`src/rtl/vga_sync_if.sv`:
```
// Raster timing bundle between vga_sync_gen (master) and its consumers (slave).
// The consumer side supplies the pixel tick enable; everything else flows out of the generator.
interface vga_sync_if;
  logic       pix_en;
  logic [9:0] xcounter;
  logic [9:0] ycounter;
  logic       hsync;
  logic       vsync;
  logic       video_on;
  logic       frame_start;
  logic       line_end;
  logic [9:0] max_x;
  logic [9:0] max_y;

  modport master (
    input  pix_en,
    output xcounter, ycounter, hsync, vsync, video_on,
           frame_start, line_end, max_x, max_y
  );

  modport slave (
    output pix_en,
    input  xcounter, ycounter, hsync, vsync, video_on,
           frame_start, line_end, max_x, max_y
  );
endinterface

```
`src/rtl/vga_sync_gen.sv`:
```
// VGA raster timing generator: pixel/line counters, phase FSMs, registered sync/video
// outputs that always describe the presented counter position, and per-tick strobes.
module vga_sync_gen #(
  parameter int H_ACTIVE = 640,
  parameter int H_FP     = 16,
  parameter int H_SYNC   = 96,
  parameter int H_BP     = 48,
  parameter int V_ACTIVE = 480,
  parameter int V_FP     = 10,
  parameter int V_SYNC   = 2,
  parameter int V_BP     = 33,
  parameter int SYNC_POL = 0
) (
  input  logic       clk,
  input  logic       reset,
  vga_sync_if.master vif
);

  localparam int H_TOTAL = H_ACTIVE + H_FP + H_SYNC + H_BP;
  localparam int V_TOTAL = V_ACTIVE + V_FP + V_SYNC + V_BP;

  generate
    if (H_TOTAL > 1024 || V_TOTAL > 1024) begin : g_total_chk
      $error("vga_sync_gen: H_TOTAL or V_TOTAL exceeds 1024");
    end
    if (H_ACTIVE == 0 || H_FP == 0 || H_SYNC == 0 || H_BP == 0 ||
        V_ACTIVE == 0 || V_FP == 0 || V_SYNC == 0 || V_BP == 0) begin : g_zero_chk
      $error("vga_sync_gen: timing parameters must be non-zero");
    end
  endgenerate

  localparam logic [9:0] H_LAST     = 10'(H_TOTAL - 1);
  localparam logic [9:0] V_LAST     = 10'(V_TOTAL - 1);
  localparam logic [9:0] H_FP_START = 10'(H_ACTIVE);
  localparam logic [9:0] H_SY_START = 10'(H_ACTIVE + H_FP);
  localparam logic [9:0] H_BP_START = 10'(H_ACTIVE + H_FP + H_SYNC);
  localparam logic [9:0] V_FP_START = 10'(V_ACTIVE);
  localparam logic [9:0] V_SY_START = 10'(V_ACTIVE + V_FP);
  localparam logic [9:0] V_BP_START = 10'(V_ACTIVE + V_FP + V_SYNC);
  localparam logic       SYNC_ACT   = (SYNC_POL != 0);

  typedef enum logic [1:0] {H_ACT, H_FRONT, H_SYNCP, H_BACK} h_phase_e;
  typedef enum logic [1:0] {V_ACT, V_FRONT, V_SYNCP, V_BACK} v_phase_e;

  logic [9:0] x_p0, y_p0;
  logic [9:0] x_nxt, y_nxt;
  h_phase_e   h_state, h_nxt;
  v_phase_e   v_state, v_nxt;
  logic       hsync_p0, vsync_p0, video_p0;

  // Next raster position; holds when no pixel tick is present.
  always_comb begin
    x_nxt = x_p0;
    y_nxt = y_p0;
    if (vif.pix_en) begin
      if (x_p0 == H_LAST) begin
        x_nxt = '0;
        y_nxt = (y_p0 == V_LAST) ? '0 : y_p0 + 10'd1;
      end else begin
        x_nxt = x_p0 + 10'd1;
      end
    end
  end

  // Phases advance on the position being entered, so the registered syncs match it.
  always_comb begin
    h_nxt = h_state;
    case (h_state)
      H_ACT:   if (x_nxt == H_FP_START) h_nxt = H_FRONT;
      H_FRONT: if (x_nxt == H_SY_START) h_nxt = H_SYNCP;
      H_SYNCP: if (x_nxt == H_BP_START) h_nxt = H_BACK;
      H_BACK:  if (x_nxt == '0)         h_nxt = H_ACT;
      default: h_nxt = H_ACT;
    endcase
  end

  // y only moves at a line wrap, so vertical phases change only with xcounter -> 0.
  always_comb begin
    v_nxt = v_state;
    case (v_state)
      V_ACT:   if (y_nxt == V_FP_START) v_nxt = V_FRONT;
      V_FRONT: if (y_nxt == V_SY_START) v_nxt = V_SYNCP;
      V_SYNCP: if (y_nxt == V_BP_START) v_nxt = V_BACK;
      V_BACK:  if (y_nxt == '0)         v_nxt = V_ACT;
      default: v_nxt = V_ACT;
    endcase
  end

  // Stage p0: counter, phase and output registers.
  always_ff @(posedge clk) begin
    if (reset) begin
      x_p0     <= '0;
      y_p0     <= '0;
      h_state  <= H_ACT;
      v_state  <= V_ACT;
      hsync_p0 <= ~SYNC_ACT;
      vsync_p0 <= ~SYNC_ACT;
      video_p0 <= 1'b1;
    end else begin
      x_p0     <= x_nxt;
      y_p0     <= y_nxt;
      h_state  <= h_nxt;
      v_state  <= v_nxt;
      hsync_p0 <= (h_nxt == H_SYNCP) ? SYNC_ACT : ~SYNC_ACT;
      vsync_p0 <= (v_nxt == V_SYNCP) ? SYNC_ACT : ~SYNC_ACT;
      video_p0 <= (h_nxt == H_ACT) && (v_nxt == V_ACT);
    end
  end

  assign vif.xcounter    = x_p0;
  assign vif.ycounter    = y_p0;
  assign vif.hsync       = hsync_p0;
  assign vif.vsync       = vsync_p0;
  assign vif.video_on    = video_p0;
  assign vif.frame_start = vif.pix_en & ~reset & (x_p0 == '0) & (y_p0 == '0);
  assign vif.line_end    = vif.pix_en & ~reset & (x_p0 == H_LAST);
  assign vif.max_x       = 10'(H_ACTIVE);
  assign vif.max_y       = 10'(V_ACTIVE);

endmodule

```
`src/flat_wrapper.sv`:
```
// flat-port wrapper written by rule: the top's interface ports become plain ports
module vga_sync_gen_flat 
#(
  parameter int H_ACTIVE = 640,
  parameter int H_FP     = 16,
  parameter int H_SYNC   = 96,
  parameter int H_BP     = 48,
  parameter int V_ACTIVE = 480,
  parameter int V_FP     = 10,
  parameter int V_SYNC   = 2,
  parameter int V_BP     = 33,
  parameter int SYNC_POL = 0
)
  (clk, reset, vif_pix_en, vif_xcounter, vif_ycounter, vif_hsync, vif_vsync, vif_video_on, vif_frame_start, vif_line_end, vif_max_x, vif_max_y);
  vga_sync_if vif_i ();
  input  logic clk;
  input  logic reset;
  input wire logic [$bits(vif_i.pix_en)-1:0] vif_pix_en;
  output wire logic [$bits(vif_i.xcounter)-1:0] vif_xcounter;
  output wire logic [$bits(vif_i.ycounter)-1:0] vif_ycounter;
  output wire logic [$bits(vif_i.hsync)-1:0] vif_hsync;
  output wire logic [$bits(vif_i.vsync)-1:0] vif_vsync;
  output wire logic [$bits(vif_i.video_on)-1:0] vif_video_on;
  output wire logic [$bits(vif_i.frame_start)-1:0] vif_frame_start;
  output wire logic [$bits(vif_i.line_end)-1:0] vif_line_end;
  output wire logic [$bits(vif_i.max_x)-1:0] vif_max_x;
  output wire logic [$bits(vif_i.max_y)-1:0] vif_max_y;
  assign vif_i.pix_en = vif_pix_en;
  assign vif_xcounter = vif_i.xcounter;
  assign vif_ycounter = vif_i.ycounter;
  assign vif_hsync = vif_i.hsync;
  assign vif_vsync = vif_i.vsync;
  assign vif_video_on = vif_i.video_on;
  assign vif_frame_start = vif_i.frame_start;
  assign vif_line_end = vif_i.line_end;
  assign vif_max_x = vif_i.max_x;
  assign vif_max_y = vif_i.max_y;
  vga_sync_gen #(.H_ACTIVE(H_ACTIVE), .H_FP(H_FP), .H_SYNC(H_SYNC), .H_BP(H_BP), .V_ACTIVE(V_ACTIVE), .V_FP(V_FP), .V_SYNC(V_SYNC), .V_BP(V_BP), .SYNC_POL(SYNC_POL)) u_core (.clk(clk), .reset(reset), .vif(vif_i));
endmodule
```
`config.mk`:
```
export PLATFORM = asap7
export DESIGN_NAME = vga_sync_gen_flat
export DESIGN_NICKNAME = d
export VERILOG_FILES = /design/src/rtl/vga_sync_if.sv /design/src/rtl/vga_sync_gen.sv /design/src/flat_wrapper.sv
export SDC_FILE = /design/constraint.sdc
export NUM_CORES = 1
export LEC_CHECK = 0
export ABC_AREA = 1
export BUFFER_PORTS_ARGS = -buffer_cell BUFx2_ASAP7_75t_R
export CAP_MARGIN = 0
export CORE_AREA = 1 1 10.4 10.6
export CORNER = TC
export CTS_BUF_LIST = BUFx4_ASAP7_75t_R
export DETAILED_ROUTE_END_ITERATION = 16
export DIE_AREA = 0 0 11.4 11.6
export PLACE_DENSITY = 0.74
export SYNTH_ARGS = -nofsm -noshare
export SYNTH_HDL_FRONTEND = slang
export SYNTH_SLANG_ARGS = --single-unit
```
`constraint.sdc`:
```
# times in ps, capacitances in fF
create_clock -name clk -period 700 [get_ports clk]
set_input_delay 70 -clock clk [delete_from_list [all_inputs] [get_ports clk]]
set_output_delay 70 -clock clk [all_outputs]
set_load 0.5 [all_outputs]
```
==> reports/qor.yml, run 1 <==
floorplanning:
  die_y_um: 11.6
  rows: 35
  dieArea_um2: 132
  start_util_pct: 39.3
  fp.dieW_um: 11.4
  num_io_pins: 48
  core_area_um2: 88.3
timing:
  fin_crit_ps: 393
  totalNegativeSetupSlack_ps: 0
  finalSetupViolCount: 0
  max_freq_ghz: 2.54
  final.setup.worst_slack_ps: 307
  relSlewSlack_pct: 60.5
  finClkSkew_ps: 3.38
  hold_ws_ps: 57.8
  rsz0062_at_grt: "false"
  finalCritPeriodShare_pct: 56.2
  final_max_slew_viol_count: 0
  finalHoldViolations: 0
  worst_pin_slew_ps: 126
synth:
  synth.distinct_cells: 31
  synthArstFlopShare_pct: 0
  netlist_area_um2: 34.7
  ys_seq_elements: 27
  ys_seq_area_share_pct: 22.7
  synth_ff_type: "DFFHQNx1"
  syn_area_per_cell_um2: 0.115
  yosysWarnings: 1
  netlist_instances: 303
cells_and_area:
  finish.utilization_pct: 42.6
  final_layout_size_suffix_gt1_share_pct: 24.3
  fin_nets: 329
  fin_area_um2: 37.6
  layout.cells.non_filler: 395
  syn_to_final_growth_pct: 8.35
  antennaDiodeCount: 0
cts:
  cts_buffers: 3
  cts_tree: "built"
  root_buffer: "BUFx4"
  cts_hold_buf: 0
  insertion_delay_ps: 55
  cts.sinks: 27
  post_cts_resized: 0
  h-tree-depth: 1
  cts_buffer_depth: 2
  cts_setup_buffers: 0
  clk_pin_slew_worst_paths_ps: 30
drt:
  vias_per_cell: 5.86
  drt-initial-drc-count: 33
  wirelength_um: 623
  ant_nets: 0
  vias: 2313
  drtPass1Iterations: 2
  wl_per_cell_um: 1.58
  drc: 0
placement:
  place_area_um2: 37.3
  gp_congestion: 0.574
  hpwl_um: 526
  dp_cells: 391
  dp_slack_ps: 309
  io_buffers: 27
pwr:
  p_leak_nw: 33.5
  cellPowerDensity_nw_per_um2: 2030
  peakVddDrop_uv: 989
  p_total_mw: 0.0762
job:
  drv_cap: 0
grt:
  grt_overflow: 0
  grt_pass1_vias: 2285
  grt_pass1_wl_mm: 1.04
  grt_use_total_pct: 5.89
  grt_max_degree: 17
critical_path:
  crit_path_max_incr_delay_ps: 81
  path_cells: "NOR2x2 > NAND2x2 > NOR2x2 > NAND2x2 > NAND2x1 > AOI21x1 > INVx1 > NOR3x1 > NOR2x1 > NOR2x1 > NOR2x1 > AND2x4 > NAND3x2"
  crit_required_ps: 742
  crit_family: "simple AND/OR/NAND/NOR gates"
  arrival_ps: 435
  end_kind: "register"
  path_common_cell: "NOR2x1"
  crit_path_top_delay_cell: "DFFHQNx1"
  critPathLaunchType: "register"
  critPathMaxFanout: 8
  critPathBufInv: 1
  worstSetupPathType: "register to register"
worst_hold_path:
  worstHoldPathType: "input pin to register"
status:
  status: "finished, final reports clean"
report_power, final:
group / internal, mW / total [mW] / switching (mW)
clock: 0.00824 / 0.0227 / 0.0145
sequential: 0.0457 / 0.0464 / 0.000630
combinational: 0.00258 / 0.00711 / 0.00450
per-layer routing:
layer / vias to the layer above / GRT usage, % / wire, um
M7: - / 0 / 0
M6: 0 / 0 / 0
M5: 0 / 1.34 / 20
M4: 31 / 1.63 / 44
M3: 107 / 11.9 / 303
M2: 1236 / 13.6 / 254
M1: 939 / - / -
kinds of logic (layout without fill, tap and decap cells):
group	count (synthesis)	after routing	share of synthesized area, %
xor gates and xnor gates	7	7	3.23
DFF	27	27	22.7
buffers and inverters	74	78	12.9
other	2	20	0.252
and+or+nand+nor	158	158	49.4
AOI/OAI and AO/OA	35	35	11.6
sequential cells by signal, summed over array words and instances (netlist names):
name,flops
u_core.h_state,2
u_core.v_state,2
u_core.vif.xcounter,10
u_core.vif.video_on,1
u_core.vif.ycounter,10
u_core.vif.hsync,1
u_core.vif.vsync,1
cell usage in the layout, fill, tap and decap left out:
cell type / synthesis / final
NOR2x1: 48 / 48
INVx1: 42 / 42
NAND2x1: 37 / 37
BUFx2: 23 / 27
DFFHQNx1: 27 / 27
OAI21x1: 20 / 20
NAND3x1: 14 / 14
TIELOx1: 1 / 14
AND2x2: 12 / 12
AOI21x1: 12 / 12
NOR2x2: 9 / 9
NOR3x1: 7 / 7
AND3x1: 7 / 7
AND4x1: 6 / 6
NAND2x2: 6 / 6
XOR2x2: 6 / 6
TIEHIx1: 1 / 6
INVx2: 4 / 5
AND2x4: 3 / 3
NAND3x2: 3 / 3
OR3x1: 3 / 3
BUFx4: 0 / 3
OA21x2: 2 / 2
INVx8: 1 / 1
AND5x1: 1 / 1
AO21x1: 1 / 1
XNOR2x2: 1 / 1
OR4x1: 1 / 1
OR2x2: 1 / 1
final cells by class:
class / count / area [um2]
Clock buffer: 3 / 0.306
Sequential cell: 27 / 7.87
Multi-Input combinational cell: 200 / 22.3
Tie cell: 20 / 0.875
Fill cell: 493 / 50.7
Inverter: 47 / 2.22
Timing Repair Buffer: 27 / 1.97
Clock inverter: 1 / 0.0583
Tap cell: 70 / 2.04
worst paths after layout:
kind / startpoint / endpoint / slack, ps / depth (start not counted)
worst max-delay path: u_core.vif.xcounter[0]$_SDFF_PP0_ / u_core.vif.vsync$_SDFF_PP1_ / 307 / 13
worst min-delay path: reset / u_core.v_state[0]$_SDFF_PP0_ / 58 / 2
worst max register to register: u_core.vif.xcounter[0]$_SDFF_PP0_ / u_core.vif.vsync$_SDFF_PP1_ / 307 / 13
worst min register to register: u_core.vif.ycounter[8]$_SDFF_PP0_ / u_core.vif.ycounter[8]$_SDFF_PP0_ / 77 / 3
cells in the mapped netlist, types with 2 or more instances:
cell type | count | share of area [%]
AND2x2 | 12 | 3.0
AND2x4 | 3 | 1.3
AND3x1 | 7 | 1.8
AND4x1 | 6 | 1.8
AOI21x1 | 12 | 4.0
BUFx2 | 23 | 4.8
BUFx4f | 2 | 0.67
DFFHQNx1 | 27 | 23
INVx1 | 42 | 5.3
INVx2 | 4 | 0.67
NAND2x1 | 37 | 9.3
NAND2x2 | 6 | 2.5
NAND3x1 | 14 | 6.5
NAND3x2 | 3 | 2.5
NOR2x1 | 48 | 12
NOR2x2 | 9 | 3.8
NOR3x1 | 7 | 3.2
OA21x2 | 2 | 0.59
OAI21x1 | 20 | 6.7
OR3x1 | 3 | 0.76
XOR2x2 | 6 | 2.8
Power figures use the tool's default switching activity.
==> run 2: changes to the inputs <==
--- a/config.mk
+++ b/config.mk
@@ -13,7 +13,7 @@
 export CTS_BUF_LIST = BUFx4_ASAP7_75t_R
 export DETAILED_ROUTE_END_ITERATION = 16
 export DIE_AREA = 0 0 11.4 11.6
-export PLACE_DENSITY = 0.74
+export PLACE_DENSITY = 0.76
 export SYNTH_ARGS = -nofsm -noshare
 export SYNTH_HDL_FRONTEND = slang
 export SYNTH_SLANG_ARGS = --single-unit
==> constraint.sdc (replaced) <==
# times in ps, capacitances in fF
create_clock -name clk -period 360 [get_ports clk]
set_input_delay 36 -clock clk [delete_from_list [all_inputs] [get_ports clk]]
set_output_delay 36 -clock clk [all_outputs]
set_load 0.5 [all_outputs]
==> reports/qor.yml, run 2 (synthesized netlist as in run 1, its figures left out) <==
floorplanning:
  core_area_um2: 88.3
  start_util_pct: 39.3
  num_io_pins: 48
  fp.dieW_um: 11.4
  die_y_um: 11.6
  rows: 35
  dieArea_um2: 132
placement:
  io_buffers: 27
  gp_congestion: 0.577
  hpwl_um: 545
  dp_cells: 411
critical_path:
  path_cells: "INVx8 > NOR2x2 > NAND3x2 > NOR2x1 > NAND2x2 > OAI21x1 > OAI21x1 > NAND2x1 > NOR2x1 > AOI21x1 > NOR2x1 > NAND2x2 > AND2x4"
  crit_required_ps: 407
  end_kind: "register"
  critPathLaunchType: "register"
  arrival_ps: 399
  critPathBufInv: 1
  crit_path_max_incr_delay_ps: 80
  path_common_cell: "NOR2x1"
  crit_path_top_delay_cell: "DFFHQNx2"
  crit_family: "simple AND/OR/NAND/NOR gates"
  worstSetupPathType: "register to register"
  r2r_slack_ps: 8
  critPathMaxFanout: 4
pwr:
  p_sw_share_pct: 26.0
  p_leak_nw: 38.9
  pwr-share-seq_pct: 59.6
  internal_power_mw: 0.111
  comb_power_share_pct: 10.8
  peakVddDrop_uv: 1710
  cellPowerDensity_nw_per_um2: 3750
  p_sw_mw: 0.0391
  p_clk_share_pct: 29.6
cts:
  cts_buffers: 3
  h-tree-depth: 1
  cts_hold_buf: 0
  cts_buffer_depth: 2
  clk_pin_slew_worst_paths_ps: 31
  root_buffer: "BUFx4"
  insertion_delay_ps: 56
  cts_tree: "built"
  cts.sinks: 27
grt:
  grt_use_total_pct: 6.01
  grt_pass1_vias: 2314
  grt_overflow: 0
  grt_max_degree: 16
  grt_pass1_wl_mm: 1.06
drt:
  drt-initial-drc-count: 32
  wl_m3_um: 321
  ant_nets: 0
  vias_per_cell: 5.68
  wl_m4_um: 47
  drc: 0
  wirelength_um: 646
  drtPass1Iterations: 3
  wl_per_cell_um: 1.53
  wl_m2_um: 251
  vias: 2401
status:
  status: "finished, final reports clean"
cells_and_area:
  layout.cells.non_filler: 423
  nFillCells: 446
  final_cell_mix: "NOR2x1 (49), INVx1 (42), NAND2x1 (37)"
  antennaDiodeCount: 0
  seqCellArea_um2: 7.89
  final_layout_size_suffix_gt1_share_pct: 30.3
  fin_nets: 357
  final_common_cell: "NOR2x1"
  syn_to_final_growth_pct: 15.6
  multi_input_area_um2: 22.4
timing:
  finClkSkew_ps: 3.17
  max_freq_ghz: 2.84
  rsz0062_at_grt: "true"
  worst_pin_slew_ps: 65.5
  fin_crit_ps: 352
  hold_ws_ps: 28.3
  final_max_slew_viol_count: 0
  finalCritPeriodShare_pct: 97.8
  totalNegativeSetupSlack_ps: 0
  finalHoldViolations: 0
  finalSetupViolCount: 0
  relSlewSlack_pct: 79.5
job:
  drv_cap: 0
worst_hold_path:
  worstHoldPathType: "input pin to register"
run 2: cell count changes in the layout (fill, tap and decap cells not counted), sizes merged:
cell,change
NOR2,+1
BUF,+27
run 2: timing repair:
action | CTS | global route
cloned | 0 | 1
gates resized for setup | 1 | 0
pin swaps | 0 | 8
endpoints found under the setup margin | 4 | 5
setup buffers | 1 | 6
run 2: worst register-to-register path, stage delays in order, from the launching register on:
cell and delay (ps):
DFFHQNx2 80, INVx8 12, NOR2x2 14, NAND3x2 19, NOR2x1 39, NAND2x2 21
OAI21x1 18, OAI21x1 19, NAND2x1 20, NOR2x1 16, AOI21x1 19, NOR2x1 24
NAND2x2 22, AND2x4 22
run 2: worst paths after layout:
path                                          start  depth (start not counted)                                end
setup reg to reg  u_core.vif.xcounter[5]$_SDFF_PP0_                         13       u_core.v_state[1]$_SDFF_PP0_
setup / recovery  u_core.vif.xcounter[5]$_SDFF_PP0_                         13       u_core.v_state[1]$_SDFF_PP0_
hold reg to reg   u_core.vif.ycounter[8]$_SDFF_PP0_                          3  u_core.vif.ycounter[8]$_SDFF_PP0_
hold / removal                                reset                          3       u_core.v_state[0]$_SDFF_PP0_
run 2: final cells by class:
class	instances	area share, %
clock buffer	3	0.763
clock inverter	1	0.145
inverter	47	5.52
multi-input combinational	201	55.7
sequential	27	19.6
tap	70	5.08
tie	20	2.18
timing repair buffer	54	10.9
run 2: power groups by stage:
| stage | logic, mW | registers, mW | clock network [mW] |
|---|---|---|---|
| floorplan | 0.0155 | 0.0939 | 0 |
| global placement | 0.0157 | 0.0936 | 0 |
| detailed placement | 0.0157 | 0.0937 | 0 |
| CTS | 0.0158 | 0.0897 | 0.0456 |
| global route | 0.0172 | 0.0897 | 0.0479 |
| finish | 0.0162 | 0.0897 | 0.0445 |
run 2: metal layers:
metal | share of wire (%) | up-vias | track usage (%)
M2 | 39 | 1250 | 13.3
M7 | 0 | - | 0
M4 | 7.3 | 34 | 1.18
M1 | - | 996 | -
M6 | 0 | 0 | 0
M5 | 4.0 | 0 | 1.90
M3 | 50 | 121 | 12.7
run 2: stage by stage:
| stage | instance area [um2] | total power [mW] | util (%) | setup WS, ps |
|---|---|---|---|---|
| after floorplan | 35.5 | 0.109 | - | 2.17 |
| after global placement | 39.1 | 0.109 | 44.3 | -0.319 |
| after detailed placement | 39.1 | 0.109 | 44.3 | -2.86 |
| after CTS | 39.5 | 0.151 | 44.8 | 0.0514 |
| after global routing | 40.2 | 0.155 | 45.5 | -4.48 |
| final | 40.2 | 0.150 | 45.5 | 8.09 |
==> run 3: changes to the inputs <==
--- a/config.mk
+++ b/config.mk
@@ -5,15 +5,14 @@
 export SDC_FILE = /design/constraint.sdc
 export NUM_CORES = 1
 export LEC_CHECK = 0
-export ABC_AREA = 1
 export BUFFER_PORTS_ARGS = -buffer_cell BUFx2_ASAP7_75t_R
 export CAP_MARGIN = 0
-export CORE_AREA = 1 1 10.4 10.6
+export CORE_AREA = 1 1 9.4 9.6
 export CORNER = TC
 export CTS_BUF_LIST = BUFx4_ASAP7_75t_R
 export DETAILED_ROUTE_END_ITERATION = 16
-export DIE_AREA = 0 0 11.4 11.6
-export PLACE_DENSITY = 0.76
+export DIE_AREA = 0 0 10.4 10.6
+export PLACE_DENSITY = 0.78
 export SYNTH_ARGS = -nofsm -noshare
 export SYNTH_HDL_FRONTEND = slang
 export SYNTH_SLANG_ARGS = --single-unit
==> reports/qor.yml, run 3 <==
status:
  status: "complete, but fails checks"
  violations: "setup timing"
cts:
  clk_pin_slew_worst_paths_ps: 31
  root_buffer: "BUFx4"
  cts_buffer_depth: 2
  cts_hold_buf: 0
  cts.sinks: 27
  cts_tree: "built"
  h-tree-depth: 1
  insertion_delay_ps: 57
  cts_buffers: 3
timing:
  relSlewSlack_pct: 79.1
  finalHoldViolations: 0
  final.setup.worst_slack_ps: -3.50
  max_freq_ghz: 2.75
  fin_crit_ps: 363
  finalCritPeriodShare_pct: 101
  final_max_slew_viol_count: 0
  finClkSkew_ps: 4.43
  rsz0062_at_grt: "true"
  worst_pin_slew_ps: 66.8
  finalSetupViolCount: 2
cells_and_area:
  finish.utilization_pct: 50.1
  final_layout_size_suffix_gt1_share_pct: 40.1
  syn_to_final_growth_pct: 25.0
  multi_input_area_um2: 16.4
  final_cell_mix: "BUFx3 (47), INVx1 (29), BUFx2 (27), DFFHQNx1 (27), AND3x1 (18)"
  final_common_cell: "BUFx3"
  fin_nets: 313
  seqCellArea_um2: 7.87
  antennaDiodeCount: 0
  nFillCells: 391
  fin_area_um2: 35.1
synth:
  synth.distinct_cells: 32
  netlist_area_um2: 28.1
  synth_area_leader_cell: "DFFHQNx1"
  synthArstFlopShare_pct: 0
  ys_seq_elements: 27
  netlist_instances: 243
  yosysWarnings: 1
  yosys.area.top_type_share_pct: 28.0
  yosys-top-cells-count: "BUFx2 (30), INVx1 (29), DFFHQNx1 (27)"
  ys_seq_area_share_pct: 28.0
  synth_area_leaders: "DFFHQNx1 (28%), XNOR2x2 (8.0%), BUFx2 (7.8%)"
  syn_area_per_cell_um2: 0.116
  synth_ff_type: "DFFHQNx1"
  synth.most_common_cell: "BUFx2"
grt:
  grt_pass1_vias: 2162
  grt_max_degree: 21
  grt_use_total_pct: 6.61
  grt_pass1_wl_um: 956
  grt_overflow: 0
job:
  drv_cap: 0
drt:
  drtPass1Iterations: 3
  drc: 0
  wirelength_um: 592
  drt-initial-drc-count: 22
  ant_nets: 0
  wl_per_cell_um: 1.60
  vias: 2293
  vias_per_cell: 6.18
pwr:
  p_clk_share_pct: 30.5
  cellPowerDensity_nw_per_um2: 4250
  comb_power_share_pct: 9.6
  p_sw_mw: 0.0369
  p_leak_nw: 39.6
  peakVddDrop_uv: 1510
  p_sw_share_pct: 24.8
  internal_power_mw: 0.112
  pwr-share-seq_pct: 59.9
floorplanning:
  dieArea_um2: 110
  fp.dieW_um: 10.4
  rows: 31
  start_util_pct: 40.1
  die_y_um: 10.6
  core_area_um2: 70.1
  num_io_pins: 48
placement:
  io_buffers: 27
  dp_slack_ps: -15.0
  gp_congestion: 0.575
  hpwl_um: 478
  place_area_um2: 34.3
critical_path:
  end_kind: "register"
  critPathLaunchType: "register"
  critPathMaxFanout: 7
  arrival_ps: 407
  crit_required_ps: 403
  worstSetupPathType: "register to register"
worst_hold_path:
  worstHoldPathType: "input pin to register"
run 3: changes by cell type in the layout (fill, tap and decap cells not counted), moves of 13 or more:
cell	change
NOR2x1	-37
NAND2x1	-27
XNOR2x2	+13
BUFx3	+21
INVx1	-13
OAI21x1	-14
run 3: critical path, stage by stage (launching register included):
cell	delay, ps
DFFHQNx1	60
OR2x6	31
OR5x2	69
BUFx3	29
NOR3x1	15
AO221x1	33
OAI21x1	11
OR5x1	48
AND3x2	24
BUFx6f	18
NAND3x1	13
run 3: path summary, 6_finish.rpt:
check | startpoint | endpoint | slack [ps] | cells after the start
max reg2reg | u_core.vif.xcounter[1]$_SDFF_PP0_ | u_core.vif.vsync$_SDFF_PP1_ | -3 | 10
min | reset | u_core.v_state[0]$_SDFF_PP0_ | 8 | 2
min reg2reg | u_core.vif.ycounter[8]$_SDFF_PP0_ | u_core.vif.ycounter[8]$_SDFF_PP0_ | 72 | 2
max | u_core.vif.xcounter[1]$_SDFF_PP0_ | u_core.vif.vsync$_SDFF_PP1_ | -3 | 10
run 3: layout make-up:
type / instances / area share (%)
inverters: 30 / 3.82
well taps: 62 / 5.15
clock inverters: 1 / 0.249
multi-input cells: 152 / 46.8
tie cells: 20 / 2.49
clock buffers: 3 / 0.872
repair buffers: 76 / 18.1
flip-flops and latches: 27 / 22.4
run 3: per-layer routing:
metal  vias up  wire (um)  GRT usage (%)
M4          27         59           2.25
M1         928          -              -
M7           -          0              0
M6           0          0              0
M3         148        284           13.6
M2        1190        227           14.5
M5           0         20           1.73
run 3: kinds of logic after synthesis:
family                 synth area share (%)
AO/OA/AOI/OAI                          11.6
buffers and inverters                  13.5
flip-flops                             28.0
other                                 0.311
AND/OR/NAND/NOR                        38.6
XOR/XNOR                               7.99
run 3: power by group through the flow:
stage	logic (mW)	clock network (mW)	registers [mW]
after detailed placement	0.0140	0	0.0933
after CTS	0.0141	0.0461	0.0894
final	0.0142	0.0455	0.0894
after global routing	0.0149	0.0484	0.0894
after global placement	0.0139	0	0.0933
after floorplan	0.0128	0	0.0938
run 3: timing repair:
item	CTS	global route
pin swaps	10	6
endpoints found under the setup margin	5	6
setup buffers	3	0
gates resized for setup	3	2
run 3: metrics by stage:
step,power [mW],hold slack (ps),setup TNS [ps],instances
5_1_grt,0.153,7.99,-42.8,371
6_report,0.149,7.56,-6.96,371
3_5_place_dp,0.107,72.5,-46.4,364
4_1_cts,0.150,7.70,-5.55,371
2_1_floorplan,0.107,64.6,-29.6,261
3_3_place_gp,0.107,72.4,-23.5,364
